File: config.mk
export PLATFORM = ihp-sg13g2
export DESIGN_NAME = screen_scheduler
export DESIGN_NICKNAME = d
export VERILOG_FILES = /design/src/rtl/screen_scheduler.sv
export SDC_FILE = /design/constraint.sdc
export NUM_CORES = 1
export LEC_CHECK = 0
export ABC_AREA = 1
export BUFFER_PORTS_ARGS = -buffer_cell sg13g2_buf_2
export CAP_MARGIN = 30
export CORE_ASPECT_RATIO = 1.5
export CORE_MARGIN = 20
export CORE_UTILIZATION = 47
export DETAILED_ROUTE_END_ITERATION = 6
export PLACE_DENSITY_LB_ADDON = 0.12
export SKIP_LAST_GASP = 1
export SYNTH_ARGS = -nofsm -noshare
export SYNTH_HDL_FRONTEND = slang
export SYNTH_SLANG_ARGS = --single-unit
File: constraint.sdc
create_clock -name clk -period 1.4 [get_ports clk]
set_input_delay 0.28 -clock clk [delete_from_list [all_inputs] [get_ports clk]]
set_output_delay 0.28 -clock clk [all_outputs]
set_load 0.01 [all_outputs]
File: src/rtl/screen_scheduler.sv
// Frame-synchronous COVER/PLAY/OVER screen sequencer that also generates the shared
// image-ROM address and latency-aligns every pixel source onto Din.
module screen_scheduler #(
    parameter int H_VIS       = 640,
    parameter int V_VIS       = 480,
    parameter int ROM_LAT     = 1,
    parameter int OVER_FRAMES = 120
) (
    input  logic        clk,
    input  logic        rst,
    input  logic        start,
    input  logic        fin,
    input  logic [8:0]  row,
    input  logic [9:0]  col,
    input  logic        rdn,
    input  logic [11:0] snake_pixel,
    input  logic [11:0] cover_data,
    input  logic [11:0] over_data,
    output logic [18:0] rom_addr,
    output logic [11:0] Din,
    output logic [1:0]  mode,
    output logic        game_rst,
    output logic        game_en
);
    localparam int L = 1 + ROM_LAT;

    typedef enum logic [1:0] {
        S_COVER = 2'd0,
        S_PLAY  = 2'd1,
        S_OVER  = 2'd2
    } state_e;

    state_e      state_q, state_d;
    logic        pend_q, pend_d;
    logic [7:0]  cnt_q, cnt_d;
    logic        game_rst_q, game_rst_d;
    logic [18:0] rom_addr_q, rom_addr_d;
    logic        req;
    logic        frame_end;

    // Pixel-aligned pipelines; index 0 is the newest pixel, L-1 drives Din.
    logic [L-1:0] rdn_q;
    state_e       sel_q [L];
    logic [11:0]  pix_q [L];

    assign frame_end = !rdn && (row == 9'(V_VIS - 1)) && (col == 10'(H_VIS - 1));

    always_comb begin
        state_d    = state_q;
        pend_d     = pend_q;
        cnt_d      = cnt_q;
        game_rst_d = 1'b0;
        req        = 1'b0;
        case (state_q)
            S_COVER: begin
                req    = pend_q | start;
                pend_d = req;
                if (frame_end && req) begin
                    state_d    = S_PLAY;
                    game_rst_d = 1'b1;
                end
            end
            S_PLAY: begin
                req    = pend_q | fin;
                pend_d = req;
                if (frame_end && req) state_d = S_OVER;
            end
            S_OVER: begin
                pend_d = 1'b0;
                if (frame_end) begin
                    cnt_d = cnt_q + 8'd1;
                    if (cnt_d == 8'(OVER_FRAMES)) state_d = S_COVER;
                end
            end
            default: state_d = S_COVER;
        endcase
        // Every screen change starts the new screen with no stale request or count.
        if (state_d != state_q) begin
            pend_d = 1'b0;
            cnt_d  = 8'd0;
        end
    end

    always_comb begin
        rom_addr_d = '0;
        if (row < 9'(V_VIS) && col < 10'(H_VIS))
            rom_addr_d = 19'(row) * 19'(H_VIS) + 19'(col);
    end

    // NOTE: all state uses non-blocking assignments so every register samples
    // pre-edge values, independent of statement order.
    always_ff @(posedge clk) begin
        if (rst) begin
            state_q    <= S_COVER;
            pend_q     <= 1'b0;
            cnt_q      <= 8'd0;
            game_rst_q <= 1'b0;
            rom_addr_q <= '0;
            // NOTE: the short pixel pipeline is flushed on reset (unlike a RAM) so
            // Din is forced dark until fresh pixels have traversed it.
            rdn_q      <= '1;
            for (int i = 0; i < L; i++) begin
                sel_q[i] <= S_COVER;
                pix_q[i] <= '0;
            end
        end else begin
            state_q    <= state_d;
            pend_q     <= pend_d;
            cnt_q      <= cnt_d;
            game_rst_q <= game_rst_d;
            rom_addr_q <= rom_addr_d;
            rdn_q      <= {rdn_q[L-2:0], rdn};
            sel_q[0]   <= state_q;
            pix_q[0]   <= snake_pixel;
            for (int i = 1; i < L; i++) begin
                sel_q[i] <= sel_q[i-1];
                pix_q[i] <= pix_q[i-1];
            end
        end
    end

    always_comb begin
        Din = '0;
        if (!rdn_q[L-1]) begin
            case (sel_q[L-1])
                S_COVER: Din = cover_data;
                S_PLAY:  Din = pix_q[L-1];
                S_OVER:  Din = over_data;
                default: Din = '0;
            endcase
        end
    end

    assign rom_addr = rom_addr_q;
    assign mode     = state_q;
    assign game_rst = game_rst_q;
    assign game_en  = (state_q == S_PLAY);

endmodule
File: ihp-sg13g2_excerpts/config.mk
# Excerpt of ihp-sg13g2/config.mk
# A value set with ?= is a default, which the design's own settings replace.
export DONT_USE_CELLS += \
sg13g2_lgcp_1 \
sg13g2_sighold \
sg13g2_slgcp_1 \
sg13g2_dfrbp_2
export IO_PLACER_V ?= Metal2
export IO_PLACER_H ?= Metal3
export MIN_ROUTING_LAYER    ?= Metal2
export MAX_ROUTING_LAYER    ?= Metal5
File: ihp-sg13g2_excerpts/tech.lef
# Excerpt of ihp-sg13g2/lef/sg13g2_tech.lef
LAYER Metal1
  TYPE ROUTING ;
  DIRECTION HORIZONTAL ;
  PITCH 0.42 ;
  WIDTH 0.16 ;
END Metal1
LAYER Metal2
  TYPE ROUTING ;
  DIRECTION VERTICAL ;
  PITCH 0.48 ;
  WIDTH 0.20 ;
END Metal2
LAYER Metal3
  TYPE ROUTING ;
  DIRECTION HORIZONTAL ;
  PITCH 0.42 ;
  WIDTH 0.20 ;
END Metal3
LAYER Metal4
  TYPE ROUTING ;
  DIRECTION VERTICAL ;
  PITCH 0.48 ;
  WIDTH 0.20 ;
END Metal4
LAYER Metal5
  TYPE ROUTING ;
  DIRECTION HORIZONTAL ;
  PITCH 0.42 ;
  WIDTH 0.20 ;
END Metal5
# Excerpt of ihp-sg13g2/lef/sg13g2_stdcell.lef
SITE CoreSite
  CLASS CORE ;
  SIZE 0.48 BY 3.78 ;
END CoreSite
File: ihp-sg13g2_excerpts/setRC.tcl
# Excerpt of ihp-sg13g2/setRC.tcl
# Resistance in kohm and capacitance in pF, per um of wire. Final timing uses extracted values instead.
set_layer_rc -layer Metal2 -resistance 2.53519E-03 -capacitance 1.69121E-04
set_layer_rc -layer Metal3 -resistance 1.54329E-03 -capacitance 1.82832E-04
set_layer_rc -layer Metal4 -resistance 6.31424E-04 -capacitance 1.66454E-04
set_layer_rc -layer Metal5 -resistance 6.84051E-04 -capacitance 8.57431E-05
set_wire_rc -signal -resistance 2.07259E-03 -capacitance 1.73072E-04
set_wire_rc -clock -resistance 2.48603E-03 -capacitance 1.44812E-04
File: ihp-sg13g2_excerpts/cells.lib
/* An excerpt, not the whole library; the values are those that the flow read. Cells: for some kinds
   of gate, the type with the most instances after synthesis (run 1). Some cells of the worst setup
   path after synthesis (run 1) are included. Delay tables are given for some arcs of that path, cut
   to the rows and columns near its slews and loads. Of an arc's conditions, only those that set its
   delay on the path are kept. Everything else is left out. */
/* ihp-sg13g2/lib/sg13g2_stdcell_typ_1p20V_25C.lib */
library (sg13g2_stdcell_typ_1p20V_25C) {
  delay_model : table_lookup;
  capacitive_load_unit (1,pf);
  leakage_power_unit : "1pW";
  time_unit : "1ns";
  voltage_unit : "1V";
  nom_temperature : 25;
  nom_voltage : 1.2;
  operating_conditions (sg13g2_stdcell_typ_1p20V_25C) {
    process : 1;
    temperature : 25;
    voltage : 1.2;
  }
  lu_table_template (TIMING_DELAY_7x7ds1) {
    variable_1 : input_net_transition;
    variable_2 : total_output_net_capacitance;
  }
  cell (sg13g2_dfrbpq_1) {
    area : 48.9888;
    cell_leakage_power : 510.516;
    pin (Q) {
      direction : "output";
      function : "IQ";
    }
    pin (CLK) {
      direction : "input";
      capacitance : 0.00276968;
      rise_capacitance : 0.00296935;
      fall_capacitance : 0.00253673;
    }
    pin (D) {
      direction : "input";
      capacitance : 0.00141962;
      rise_capacitance : 0.00140953;
      fall_capacitance : 0.00142972;
    }
    pin (RESET_B) {
      direction : "input";
      capacitance : 0.00508666;
      rise_capacitance : 0.00509659;
      fall_capacitance : 0.00507838;
    }
    ff (IQ,IQN) {
      clear : "RESET_B'";
      clocked_on : "CLK";
      next_state : "D";
    }
  }
  cell (sg13g2_nand2_1) {
    area : 7.2576;
    cell_leakage_power : 81.2456;
    pin (Y) {
      direction : "output";
      function : "!(A*B)";
    }
    pin (A) {
      direction : "input";
      capacitance : 0.00288593;
      rise_capacitance : 0.00292764;
      fall_capacitance : 0.00284422;
    }
    pin (B) {
      direction : "input";
      capacitance : 0.00297812;
      rise_capacitance : 0.00309603;
      fall_capacitance : 0.0028602;
    }
  }
  cell (sg13g2_nand2_2) {
    area : 10.8864;
    pin (Y) {
      direction : "output";
      function : "!(A*B)";
      timing () {
        related_pin : "B";
        timing_sense : negative_unate;
        timing_type : combinational;
        cell_fall (TIMING_DELAY_7x7ds1) {
          index_1 ("0.0186, 0.0966, 0.174");
          index_2 ("0.001, 0.0468");
          values ( \
            "0.0335398, 0.133185", \
            "0.0573555, 0.170153", \
            "0.0707263, 0.201703" \
          );
        }
      }
    }
    pin (A) {
      direction : "input";
      capacitance : 0.00559162;
      rise_capacitance : 0.00568422;
      fall_capacitance : 0.00549903;
    }
    pin (B) {
      direction : "input";
      capacitance : 0.00571313;
      rise_capacitance : 0.00595231;
      fall_capacitance : 0.00547395;
    }
  }
  cell (sg13g2_nor2_2) {
    area : 10.8864;
    pin (Y) {
      direction : "output";
      function : "!(A+B)";
      timing () {
        related_pin : "A";
        timing_sense : negative_unate;
        timing_type : combinational;
        cell_rise (TIMING_DELAY_7x7ds1) {
          index_1 ("0.0186, 0.0966");
          index_2 ("0.001, 0.0234, 0.039");
          values ( \
            "0.0393946, 0.106203, 0.15156", \
            "0.0627281, 0.136898, 0.183051" \
          );
        }
      }
    }
    pin (A) {
      direction : "input";
      capacitance : 0.00580332;
      rise_capacitance : 0.0057576;
      fall_capacitance : 0.00584904;
    }
    pin (B) {
      direction : "input";
      capacitance : 0.00560432;
      rise_capacitance : 0.00575112;
      fall_capacitance : 0.00545751;
    }
  }
  cell (sg13g2_nor2b_1) {
    area : 9.072;
    cell_leakage_power : 130.258;
    pin (Y) {
      direction : "output";
      function : "!(A+!B_N)";
    }
    pin (A) {
      direction : "input";
      capacitance : 0.00292348;
      rise_capacitance : 0.00299738;
      fall_capacitance : 0.00284958;
    }
    pin (B_N) {
      direction : "input";
      capacitance : 0.00226593;
      rise_capacitance : 0.00229613;
      fall_capacitance : 0.00223574;
    }
  }
  cell (sg13g2_o21ai_1) {
    area : 9.072;
    pin (Y) {
      direction : "output";
      function : "!((A1+A2)*B1)";
      timing () {
        related_pin : "A1";
        timing_sense : negative_unate;
        timing_type : combinational;
        cell_rise (TIMING_DELAY_7x7ds1) {
          index_1 ("0.0186, 0.0966, 0.174");
          index_2 ("0.001, 0.0234, 0.039");
          values ( \
            "0.0668415, 0.223627, 0.330984", \
            "0.0953483, 0.256032, 0.363672", \
            "0.113884, 0.283765, 0.391799" \
          );
        }
      }
    }
    pin (A1) {
      direction : "input";
      capacitance : 0.00337155;
      rise_capacitance : 0.00346418;
      fall_capacitance : 0.00327892;
    }
    pin (A2) {
      direction : "input";
      capacitance : 0.0033406;
      rise_capacitance : 0.00352754;
      fall_capacitance : 0.00315366;
    }
    pin (B1) {
      direction : "input";
      capacitance : 0.00320963;
      rise_capacitance : 0.00329962;
      fall_capacitance : 0.00311964;
    }
  }
  cell (sg13g2_xor2_1) {
    area : 14.5152;
    pin (X) {
      direction : "output";
      function : "(A^B)";
      timing () {
        related_pin : "B";
        timing_sense : positive_unate;
        timing_type : combinational;
        when : "!A";
        cell_rise (TIMING_DELAY_7x7ds1) {
          index_1 ("0.0186, 0.0966, 0.174");
          index_2 ("0.001, 0.0234, 0.039");
          values ( \
            "0.0748588, 0.203347, 0.292217", \
            "0.106176, 0.236836, 0.326459", \
            "0.127468, 0.258204, 0.347816" \
          );
        }
      }
    }
    pin (A) {
      direction : "input";
      capacitance : 0.00574527;
      rise_capacitance : 0.00581365;
      fall_capacitance : 0.00567688;
    }
    pin (B) {
      direction : "input";
      capacitance : 0.00513561;
      rise_capacitance : 0.00521677;
      fall_capacitance : 0.00505445;
    }
  }
}
== The excerpt's cells in the synthesized netlist (run 1) ==
{| class="wikitable"
|+ Cells by type
! cell !! count !! total area (sq um)
|-
| dfrbpq_1 || 61 || 2988.3
|-
| nand2_1 || 49 || 355.6
|-
| nor2b_1 || 34 || 308.4
|-
| nand2_2 || 9 || 98.0
|-
| xor2_1 || 7 || 101.6
|-
| o21ai_1 || 7 || 63.5
|-
| nor2_2 || 2 || 21.8
|-
| types not in the excerpt (20) || 175 || 1509.1
|-
| all cells || 344 || 5446.4
|}

== Worst setup path after synthesis (run 1), arc by arc ==
Ideal clock, no wire load.

* Kind: in2reg
* Input arrival: 0.2800 ns

{| class="wikitable"
|+ Arc by arc
! cell !! arc !! edge in and out !! input transition (ns) !! fanout !! output load (pF) !! cell delay (ns)
|-
| nand2_2 || B -> Y || rise -> fall || 0.0000 || 4 || 0.0149 || 0.0572
|-
| o21ai_1 || A1 -> Y || fall -> rise || 0.0532 || 2 || 0.0109 || 0.1496
|-
| xor2_1 || B -> X || rise -> rise || 0.1438 || 2 || 0.0094 || 0.1683
|-
| nand2_2 || B -> Y || rise -> fall || 0.1116 || 5 || 0.0164 || 0.0991
|-
| nor3_2 || B -> Y || fall -> rise || 0.0686 || 4 || 0.0154 || 0.1456
|-
| nand2_2 || B -> Y || rise -> fall || 0.1363 || 2 || 0.0083 || 0.0838
|-
| nor2_2 || A -> Y || fall -> rise || 0.0544 || 4 || 0.0116 || 0.0833
|-
| nor2b_2 || B_N -> Y || rise -> rise || 0.0717 || 2 || 0.0087 || 0.1272
|-
| nand2_2 || A -> Y || rise -> fall || 0.0590 || 2 || 0.0053 || 0.0490
|-
| nor2b_1 || B_N -> Y || fall -> fall || 0.0358 || 1 || 0.0014 || 0.0673
|}

* Arrival: 1.3104 ns
* Required time: 1.2824 ns
* Setup slack: -0.0280 ns

==> results of run 1 <==
[sequential cells by signal, summed over array words and instances, names as in the netlist]
signal / cells
cnt_q: 8
game_rst: 1
mode: 2
pend_q: 1
pix_q: 24
rdn_q: 2
rom_addr: 19
sel_q: 4
[final cells by class]
class,count,area [sq um],share of cell area [%]
Sequential cell,61,2988,38.75
Clock inverter,3,16.33,0.2118
Timing Repair Buffer,173,1481,19.20
Multi-Input combinational cell,240,2215,28.73
Tie cell,61,442.7,5.741
Clock buffer,17,391.9,5.082
Inverter,32,176.0,2.282
[power by group]
group | internal (mW) | total, mW | switching, mW
clock | 0.864 | 1.34 | 0.471
sequential | 2.44 | 2.45 | 0.0116
combinational | 0.193 | 0.397 | 0.204
total | 3.49 | 4.18 | 0.686
[repair_timing]
action | 4_1_cts | 5_1_grt
setup buffers | 0 | 4
pin swaps | 0 | 1
gates resized for setup | 2 | 8
setup endpoints to repair | 8 | 13
[metal layers]
layer	routed length (microns)	GRT usage, %	up-vias
Metal5	0	0	-
Metal4	299	0	0
Metal3	4517	10.51	55
Metal2	6148	19.35	1134
Metal1	-	-	1586
[per-stage QoR]
step | area [sq um] | util (%) | std cells | hold slack [ps] | power (mW)
3_5_place_dp | 7232 | 64.42 | 563 | 247.8 | 2.866
4_1_cts | 7646 | 68.10 | 583 | 89.41 | 4.219
3_3_place_gp | 7232 | 64.42 | 563 | 248.0 | 2.855
6_report | 7711 | 68.68 | 587 | 101.1 | 4.181
5_1_grt | 7711 | 68.68 | 587 | 71.86 | 4.341
2_1_floorplan | 5882 | - | 404 | 246.4 | 2.672
[synthesized netlist by cell type, types with 2 or more instances]
master,n
dfrbpq_1,61
nand2_1,49
nor2b_1,34
inv_1,32
nor2_1,32
a21oi_1,24
nor3_1,16
a22oi_1,12
nand2b_1,11
buf_1,10
nand3_1,10
nand2_2,9
o21ai_1,7
xnor2_1,7
xor2_1,7
nor4_1,5
nand3b_1,4
and2_1,2
and3_1,2
nand4_1,2
nor2_2,2
[worst register-to-register path: cells and delay by family (launching register included)]
family,cells,stage delay (ps)
flip-flops,1,230
AND/OR/NAND/NOR,5,560
buffers and inverters,2,260
[cells by family (layout without fill, tap and decap cells)]
group	count (synthesis)	after routing	synth area share, %
and+or+nand+nor	182	182	28.92
DFF	61	61	54.87
AOI/OAI and AO/OA	44	44	7.820
buffers and inverters	42	225	4.531
xor gates and xnor gates	14	14	3.731
other	1	61	0.1333
[worst paths after layout]
| check | from | end | slack (ps) | depth (start not counted) |
|---|---|---|---|---|
| hold reg to reg | sel_q[0][0] | sel_q[0][2] | 260 | 1 |
| setup reg to reg | mode[1] | cnt_q[6] | 230 | 7 |
| setup / recovery | sel_q[0][3] | Din[4] | 100 | 7 |
| hold / removal | rst | pix_q[0][11] | 100 | 2 |
==> results.md, run 1 <==
* Status: finished with violations
* Failing checks: max-fanout violations
* Final Hold Viols at 0
* Most frequent cells in the layout: buf_2, buf_1, dfrbpq_1, tiehi, nand2_1
* Maximum clock frequency at 769.9 MHz
* First DRT Iteration DRCs at 115
* Slew @ Worst Pin at 242.5 ps
* Grt total ovfl at 0
* Max cap viols at 0
* Critical Path Max Stage Delay at 180 ps
* Pin count of the biggest net entering global routing at 17
* First-pass GRT wire length at 17200 microns
* DR DRC count at 0
* Vias in the first global route at 2744
* VDD IR-drop max at 0.008394 V
* Final Skew at 5.412 ps
* Die area at 21980 sq um
* Via/cell ratio at 4.727
* RSZ-0062 raised after global routing: yes
* Post-Synthesis Cells at 344
* Critical path fanouts, max at 8
* Buffers on Ports at 94
* Nature of the critical path startpoint: register
* Max clock buf depth at 2
* Die Wd at 127.9 microns
* Leak pwr at 265.1 nW
* Setup TNS at 0 ps
* Post-synthesis sequential area ratio at 54.87%
* Ratio of cells with drive above 1 in the final layout at 23.34%
* CTS Root Cell: buf_4
* Die Ht at 171.8 microns
* Top cells by area, synth: dfrbpq_1, nand2_1, nor2b_1
* Worst endpoint required time at 1120 ps
* Row cnt at 34
* Routability cong. at 0.5393
* Pwr per Cell Area at 542.2 nW/um^2
* Syn Area/Cell at 15.83 sq um
* Yosys reg bits at 61
* Endpoint class of the critical path: primary output
* Final Net Count at 646
* Post-synth top area cell: dfrbpq_1
* Area grow syn2layout at 41.57%
* Avg WL per Cell at 18.68 microns
* Cell variety after synth at 27
* Post-synth top flop: dfrbpq_1
* Fill count at 567
* Max-fanout violation count at 1
* Synthesized cell area at 5447 sq um
* Final setup violation count at 0
* Setup slack after layout at 101.1 ps
* Final min period at 1299 ps
* GRT Overall Usage at 7.199%
* Synth top area share at 54.87%
* Critical path's top delay family: buffers and inverters
* Routed Antenna Nets at 0
* Pre-CTS setup slack at -199.9 ps
* Critical Path, Cell by Cell: inv_1 -> nand2_1 -> inv_2 -> buf_8 -> nand2_1 -> a21oi_1 -> buf_2
* Final worst-path cycle share at 92.78%
* Initial core utilization at 48.51%
* Antenna violations before repair at 0
* CORE AREA at 11230 sq um
* DP Wirelength at 9148 microns
* CTS tree: built
* Sinks on Clock Net at 61
* Most common cell on crit path: nand2_1
* Cts hold-fix bufs at 0
* WS Path Type: register to primary output
* Final Slew Violations at 0
* Vias at 2775
* Num CTS Buffers at 17
* CP Data Arrival Time at 1020 ps
* Commonest non-fill, non-tap cell in the layout: buf_2
* ANT cells at 0
* CP Buf/Inv Count at 4
* Slowest-stage cell, CP: dfrbpq_1
* Synth Warn # at 1
* Clk Latency, worst-skew pair at 330 ps
* Drt pass-1 iters at 4
* Worst-path clk slew at 30 ps
* Well Taps at 0
* Total I/O pin count at 95
* Hold crit path type: input port to register
* WL final at 10970 microns
* H-tree Lvls at 4
* Slew headroom at 90.33%
(Power assumes the default switching activity.)
==> run 2, diff against run 1 <==
--- a/config.mk
+++ b/config.mk
@@ -6,7 +6,7 @@
 export NUM_CORES = 1
 export LEC_CHECK = 0
 export ABC_AREA = 1
-export BUFFER_PORTS_ARGS = -buffer_cell sg13g2_buf_2
+export BUFFER_PORTS_ARGS = -buffer_cell sg13g2_buf_4
 export CAP_MARGIN = 30
 export CORE_ASPECT_RATIO = 1.5
 export CORE_MARGIN = 20
==> results.md, run 2 (same netlist as run 1, synthesis figures left out) <==
* Status: finished with violations
* Failing checks: max-fanout violations
* Initial core utilization at 48.51%
* VDD IR-drop max at 0.003968 V
* ANT cells at 0
* Num CTS Buffers at 17
* Pre-CTS setup slack at -187.5 ps
* Pin count of the biggest net entering global routing at 17
* Final std cells w/o fill at 593
* Worst Hold Depth at 2
* Worst reg-to-reg setup slack at 180 ps
* Clock power share at 31.5%
* Setup slack after layout at 45.98 ps
* Clk Latency, worst-skew pair at 330 ps
* Drt pass-1 iters at 4
* Die Wd at 127.9 microns
* Worst endpoint required time at 1120 ps
* Critical path fanouts, max at 4
* Area grow syn2layout at 52.27%
* Hold Path Sink: pix_q[0][11]
* Final Hold Viols at 0
* Sw frac at 16.52%
* DP Cell Count at 565
* Grt total ovfl at 0
* Vias at 2855
* Final Net Count at 652
* Hold Crit Start: snake_pixel[11]
* H-tree Lvls at 4
* Vias in the first global route at 2828
* First-pass GRT wire length at 18390 microns
* Psw at 702.9 uW
* Routability cong. at 0.5373
* Row cnt at 34
* CTS Root Cell: buf_4
* CTS tree: built
* Final Slew Violations at 0
* Endpoint class of the critical path: primary output
* Top reg by flops: pix_q
* Critical R2R Launch: mode[1]
* Cts hold-fix bufs at 0
* WS Path Type: register to primary output
* Avg WL per Cell at 20.09 microns
* Total I/O pin count at 95
* Fin area at 8294 sq um
* Die Ht at 171.8 microns
* Die area at 21980 sq um
* Slew headroom at 90.12%
* CORE AREA at 11230 sq um
* Max-fanout violation count at 1
* Via/cell ratio at 4.815
* Comb power frac at 10.8%
* R2R depth at 7
* Maximum clock frequency at 738.5 MHz
* Nature of the critical path startpoint: register
* Antenna violations before repair at 0
* RSZ-0062 raised after global routing: yes
* Fill count at 536
* Well Taps at 0
* Final min period at 1354 ps
* Worst hold margin at 103.2 ps
* DR DRC count at 0
* Most frequent cells in the layout: buf_4, buf_1, tiehi
* Ratio of cells with drive above 1 in the final layout at 23.61%
* Buffers on Ports at 94
* Max reg flops at 24
* Hold crit path type: input port to register
* Max cap viols at 0
* DP Wirelength at 9997 microns
* Cell Int Power at 3.552 mW
* First DRT Iteration DRCs at 161
* Dpl cell area at 7758 sq um
* Max clock buf depth at 2
* Final setup violation count at 0
* Leak pwr at 242.0 nW
* WL final at 11920 microns
* GRT Overall Usage at 7.772%
* Final worst-path cycle share at 96.72%
* Final Skew at 5.165 ps
* Sequential cell fraction of total power at 57.6%
* Worst-path clk slew at 30 ps
* Routed Antenna Nets at 0
* Slew @ Worst Pin at 247.8 ps
* Commonest non-fill, non-tap cell in the layout: buf_4
* Sinks on Clock Net at 61
* Pwr per Cell Area at 513.1 nW/um^2
* CP Data Arrival Time at 1070 ps
* Worst flop-to-flop path endpoint: cnt_q[0]
run 2: changes by cell type in the layout (fill, tap and decap cells not counted), sizes merged:
| cell | before | now |
|---|---|---|
| buf | 190 | 196 |
run 2: worst max path at each step:
stage                start  cells after the start  slack, ps           end
2_1_floorplan       row[0]                     12        -20  rom_addr[17]
3_3_place_gp        row[6]                     12       -140  rom_addr[18]
3_5_place_dp        row[0]                     15       -190  rom_addr[18]
4_1_cts        sel_q[0][3]                      7         20        Din[6]
5_1_grt        sel_q[0][3]                      6        -40        Din[3]
6_report       sel_q[0][2]                      5         50        Din[0]
run 2: timing repair:
item	in CTS	in global routing
pin swaps	1	4
resized for setup	9	7
endpoints found under the setup margin	8	12
setup buffers	1	7
endpoints found under the hold margin	0	0
run 2: cell type report:
class / instances / area, sq um / area share, %
Tie cell: 61 / 442.7 / 5.338
Clock buffer: 17 / 391.9 / 4.725
Multi-Input combinational cell: 240 / 2224 / 26.82
Timing Repair Buffer: 179 / 2043 / 24.63
Clock inverter: 3 / 16.33 / 0.1969
Inverter: 32 / 185.1 / 2.231
Sequential cell: 61 / 2990 / 36.05
run 2: power groups by stage:
stage                     sequential, mW  clock, mW  combinational, mW
after floorplan                     2.48          0              0.195
after global placement              2.47          0              0.441
after detailed placement            2.47          0              0.453
after CTS                           2.45       1.37              0.456
after global routing                2.45       1.42              0.509
final                               2.45       1.34              0.461
run 2: worst max-delay path, cell delays in order, from the launching register on:
cell      delay, ps
dfrbpq_1        200
nor2_2           90
buf_1           140
a22oi_1         100
a21oi_1         100
buf_4           120
run 2: metal layers:
| layer | wire, microns | up-vias | track usage, % |
|---|---|---|---|
| Metal1 | - | 1603 | - |
| Metal4 | 483 | 0 | 0.2807 |
| Metal5 | 0 | - | 0 |
| Metal2 | 6874 | 1182 | 21.87 |
| Metal3 | 4557 | 70 | 10.38 |
run 2: per-stage QoR:
step / util (%) / power, mW / TNS, ps
after floorplan: - / 2.672 / -40.93
after global placement: 69.10 / 2.912 / -987.8
after detailed placement: 69.10 / 2.927 / -1643
after CTS: 73.21 / 4.283 / 0
after global routing: 73.87 / 4.388 / -188.1
final: 73.87 / 4.255 / 0
==> run 3, diff against run 2 <==
--- a/config.mk
+++ b/config.mk
@@ -10,7 +10,7 @@
 export CAP_MARGIN = 30
 export CORE_ASPECT_RATIO = 1.5
 export CORE_MARGIN = 20
-export CORE_UTILIZATION = 47
+export CORE_UTILIZATION = 55
 export DETAILED_ROUTE_END_ITERATION = 6
 export PLACE_DENSITY_LB_ADDON = 0.12
 export SKIP_LAST_GASP = 1
==> constraint.sdc (replaced) <==
create_clock -name clk -period 1.6 [get_ports clk]
set_input_delay 0.32 -clock clk [delete_from_list [all_inputs] [get_ports clk]]
set_output_delay 0.32 -clock clk [all_outputs]
set_load 0.01 [all_outputs]
==> results.md, run 3 (same netlist as run 1, synthesis figures left out) <==
* Pin count of the biggest net entering global routing at 17
* Most frequent cells in the layout: buf_4, dfrbpq_1, tiehi
* CORE AREA at 9449 sq um
* First-pass GRT wire length at 18170 microns
* Worst reg-to-reg setup slack at 400 ps
* Max reg flops at 24
* Clk Latency, worst-skew pair at 320 ps
* CTS Root Cell: buf_4
* Via/cell ratio at 5.098
* First DRT Iteration DRCs at 136
* Final Slew Violations at 0
* Final min period at 1508 ps
* Status: finished with violations
* Grt total ovfl at 0
* Final setup violation count at 0
* DR DRC count at 0
* Drt pass-1 iters at 4
* Nature of the critical path startpoint: register
* Final worst-path cycle share at 94.27%
* Sinks on Clock Net at 61
* Endpoint class of the critical path: primary output
* WL final at 11870 microns
* Worst hold margin at 142.9 ps
* WS Path Type: register to primary output
* DP Wirelength at 9806 microns
* Vias at 2758
* R2R depth at 7
* Num CTS Buffers at 17
* ANT cells at 0
* CTS tree: built
* GRT Overall Usage at 8.620%
* Cts hold-fix bufs at 0
* Hold Crit Start: snake_pixel[9]
* Critical path fanouts, max at 8
* Vias in the first global route at 2612
* Hold Path Sink: pix_q[0][9]
* Max-fanout violation count at 1
* Avg WL per Cell at 21.94 microns
* Commonest non-fill, non-tap cell in the layout: buf_4
* H-tree Lvls at 4
* Max clock buf depth at 2
* Ratio of cells with drive above 1 in the final layout at 24.77%
* Total I/O pin count at 95
* Worst Hold Depth at 2
* Worst flop-to-flop path endpoint: cnt_q[6]
* Worst-path clk slew at 30 ps
* Antenna violations before repair at 0
* Worst endpoint required time at 1280 ps
* Slew headroom at 90.14%
* Die Wd at 121.3 microns
* Max cap viols at 0
* Maximum clock frequency at 663.0 MHz
* Area grow syn2layout at 44.07%
* CP Data Arrival Time at 1190 ps
* Critical R2R Launch: mode[1]
* Final Skew at 3.057 ps
* Initial core utilization at 57.64%
* Slew @ Worst Pin at 247.1 ps
* Final Hold Viols at 0
* Pwr per Cell Area at 468.3 nW/um^2
* Hold crit path type: input port to register
* Leak pwr at 158.8 nW
* Well Taps at 0
* Die Ht at 161.9 microns
* Routability cong. at 0.5440
* Die area at 19630 sq um
* Row cnt at 31
* Power Total at 3.675 mW
* Failing checks: max-fanout violations
* Buffers on Ports at 94
* VDD IR-drop max at 0.007756 V
* Routed Antenna Nets at 0
* Final Net Count at 600
* Top reg by flops: pix_q
==> run 3: layer usage <==
layer | track usage (%) | routed length, microns
Metal5 | 0 | 0
Metal4 | 0.1906 | 347
Metal3 | 10.52 | 4130
Metal2 | 25.44 | 7392
==> run 3: report_power, final <==
| part | internal [mW] | total (mW) | switching, mW |
|---|---|---|---|
| registers | 2.13 | 2.15 | 0.0124 |
| clock network | 0.756 | 1.16 | 0.408 |
| logic | 0.192 | 0.366 | 0.173 |
| total | 3.08 | 3.67 | 0.593 |
==> run 3: worst max-delay path by stage <==
stage | start | to | slack (ps) | cells after the start
final | sel_q[0][2] | Din[3] | 90 | 5
after global routing | sel_q[0][3] | Din[3] | -3 | 6
after CTS | sel_q[0][3] | Din[3] | 20 | 7
after detailed placement | row[0] | cnt_q[7] | -50 | 12
after global placement | row[4] | cnt_q[6] | 4 | 12
after floorplan | row[0] | rom_addr[17] | 130 | 10
==> run 3: layout make-up <==
| type | count | area [sq um] |
|---|---|---|
| sequential | 61 | 2988 |
| multi-input combinational | 240 | 2212 |
| timing repair buffer | 127 | 1620 |
| fill | 385 | 1602 |
| tie | 61 | 442.7 |
| clock buffer | 17 | 391.9 |
| inverter | 32 | 176.0 |
| clock inverter | 3 | 16.33 |
==> run 3: critical path, stage by stage, from the launching register on <==
cell	delay [ps]
dfrbpq_1	200
nor2_2	130
buf_2	160
a22oi_1	110
a21oi_1	130
buf_4	130
==> run 3: stage by stage <==
step	TNS (ps)	setup slack (ps)	utilization, %	area [sq um]	cells
after detailed placement	-341.5	-49.96	78.51	7419	521
after global placement	0	3.598	78.51	7419	521
after global routing	-2.824	-2.824	83.05	7847	541
after floorplan	0	132.0	-	5882	404
final	0	91.61	83.05	7847	541
after CTS	0	20.75	82.87	7831	541
==> run 3: repair_timing <==
item	in CTS	in global routing
resized for setup	2	5
endpoints found under the setup margin	1	6
hold endpoints to repair	0	0
setup buffers	0	0
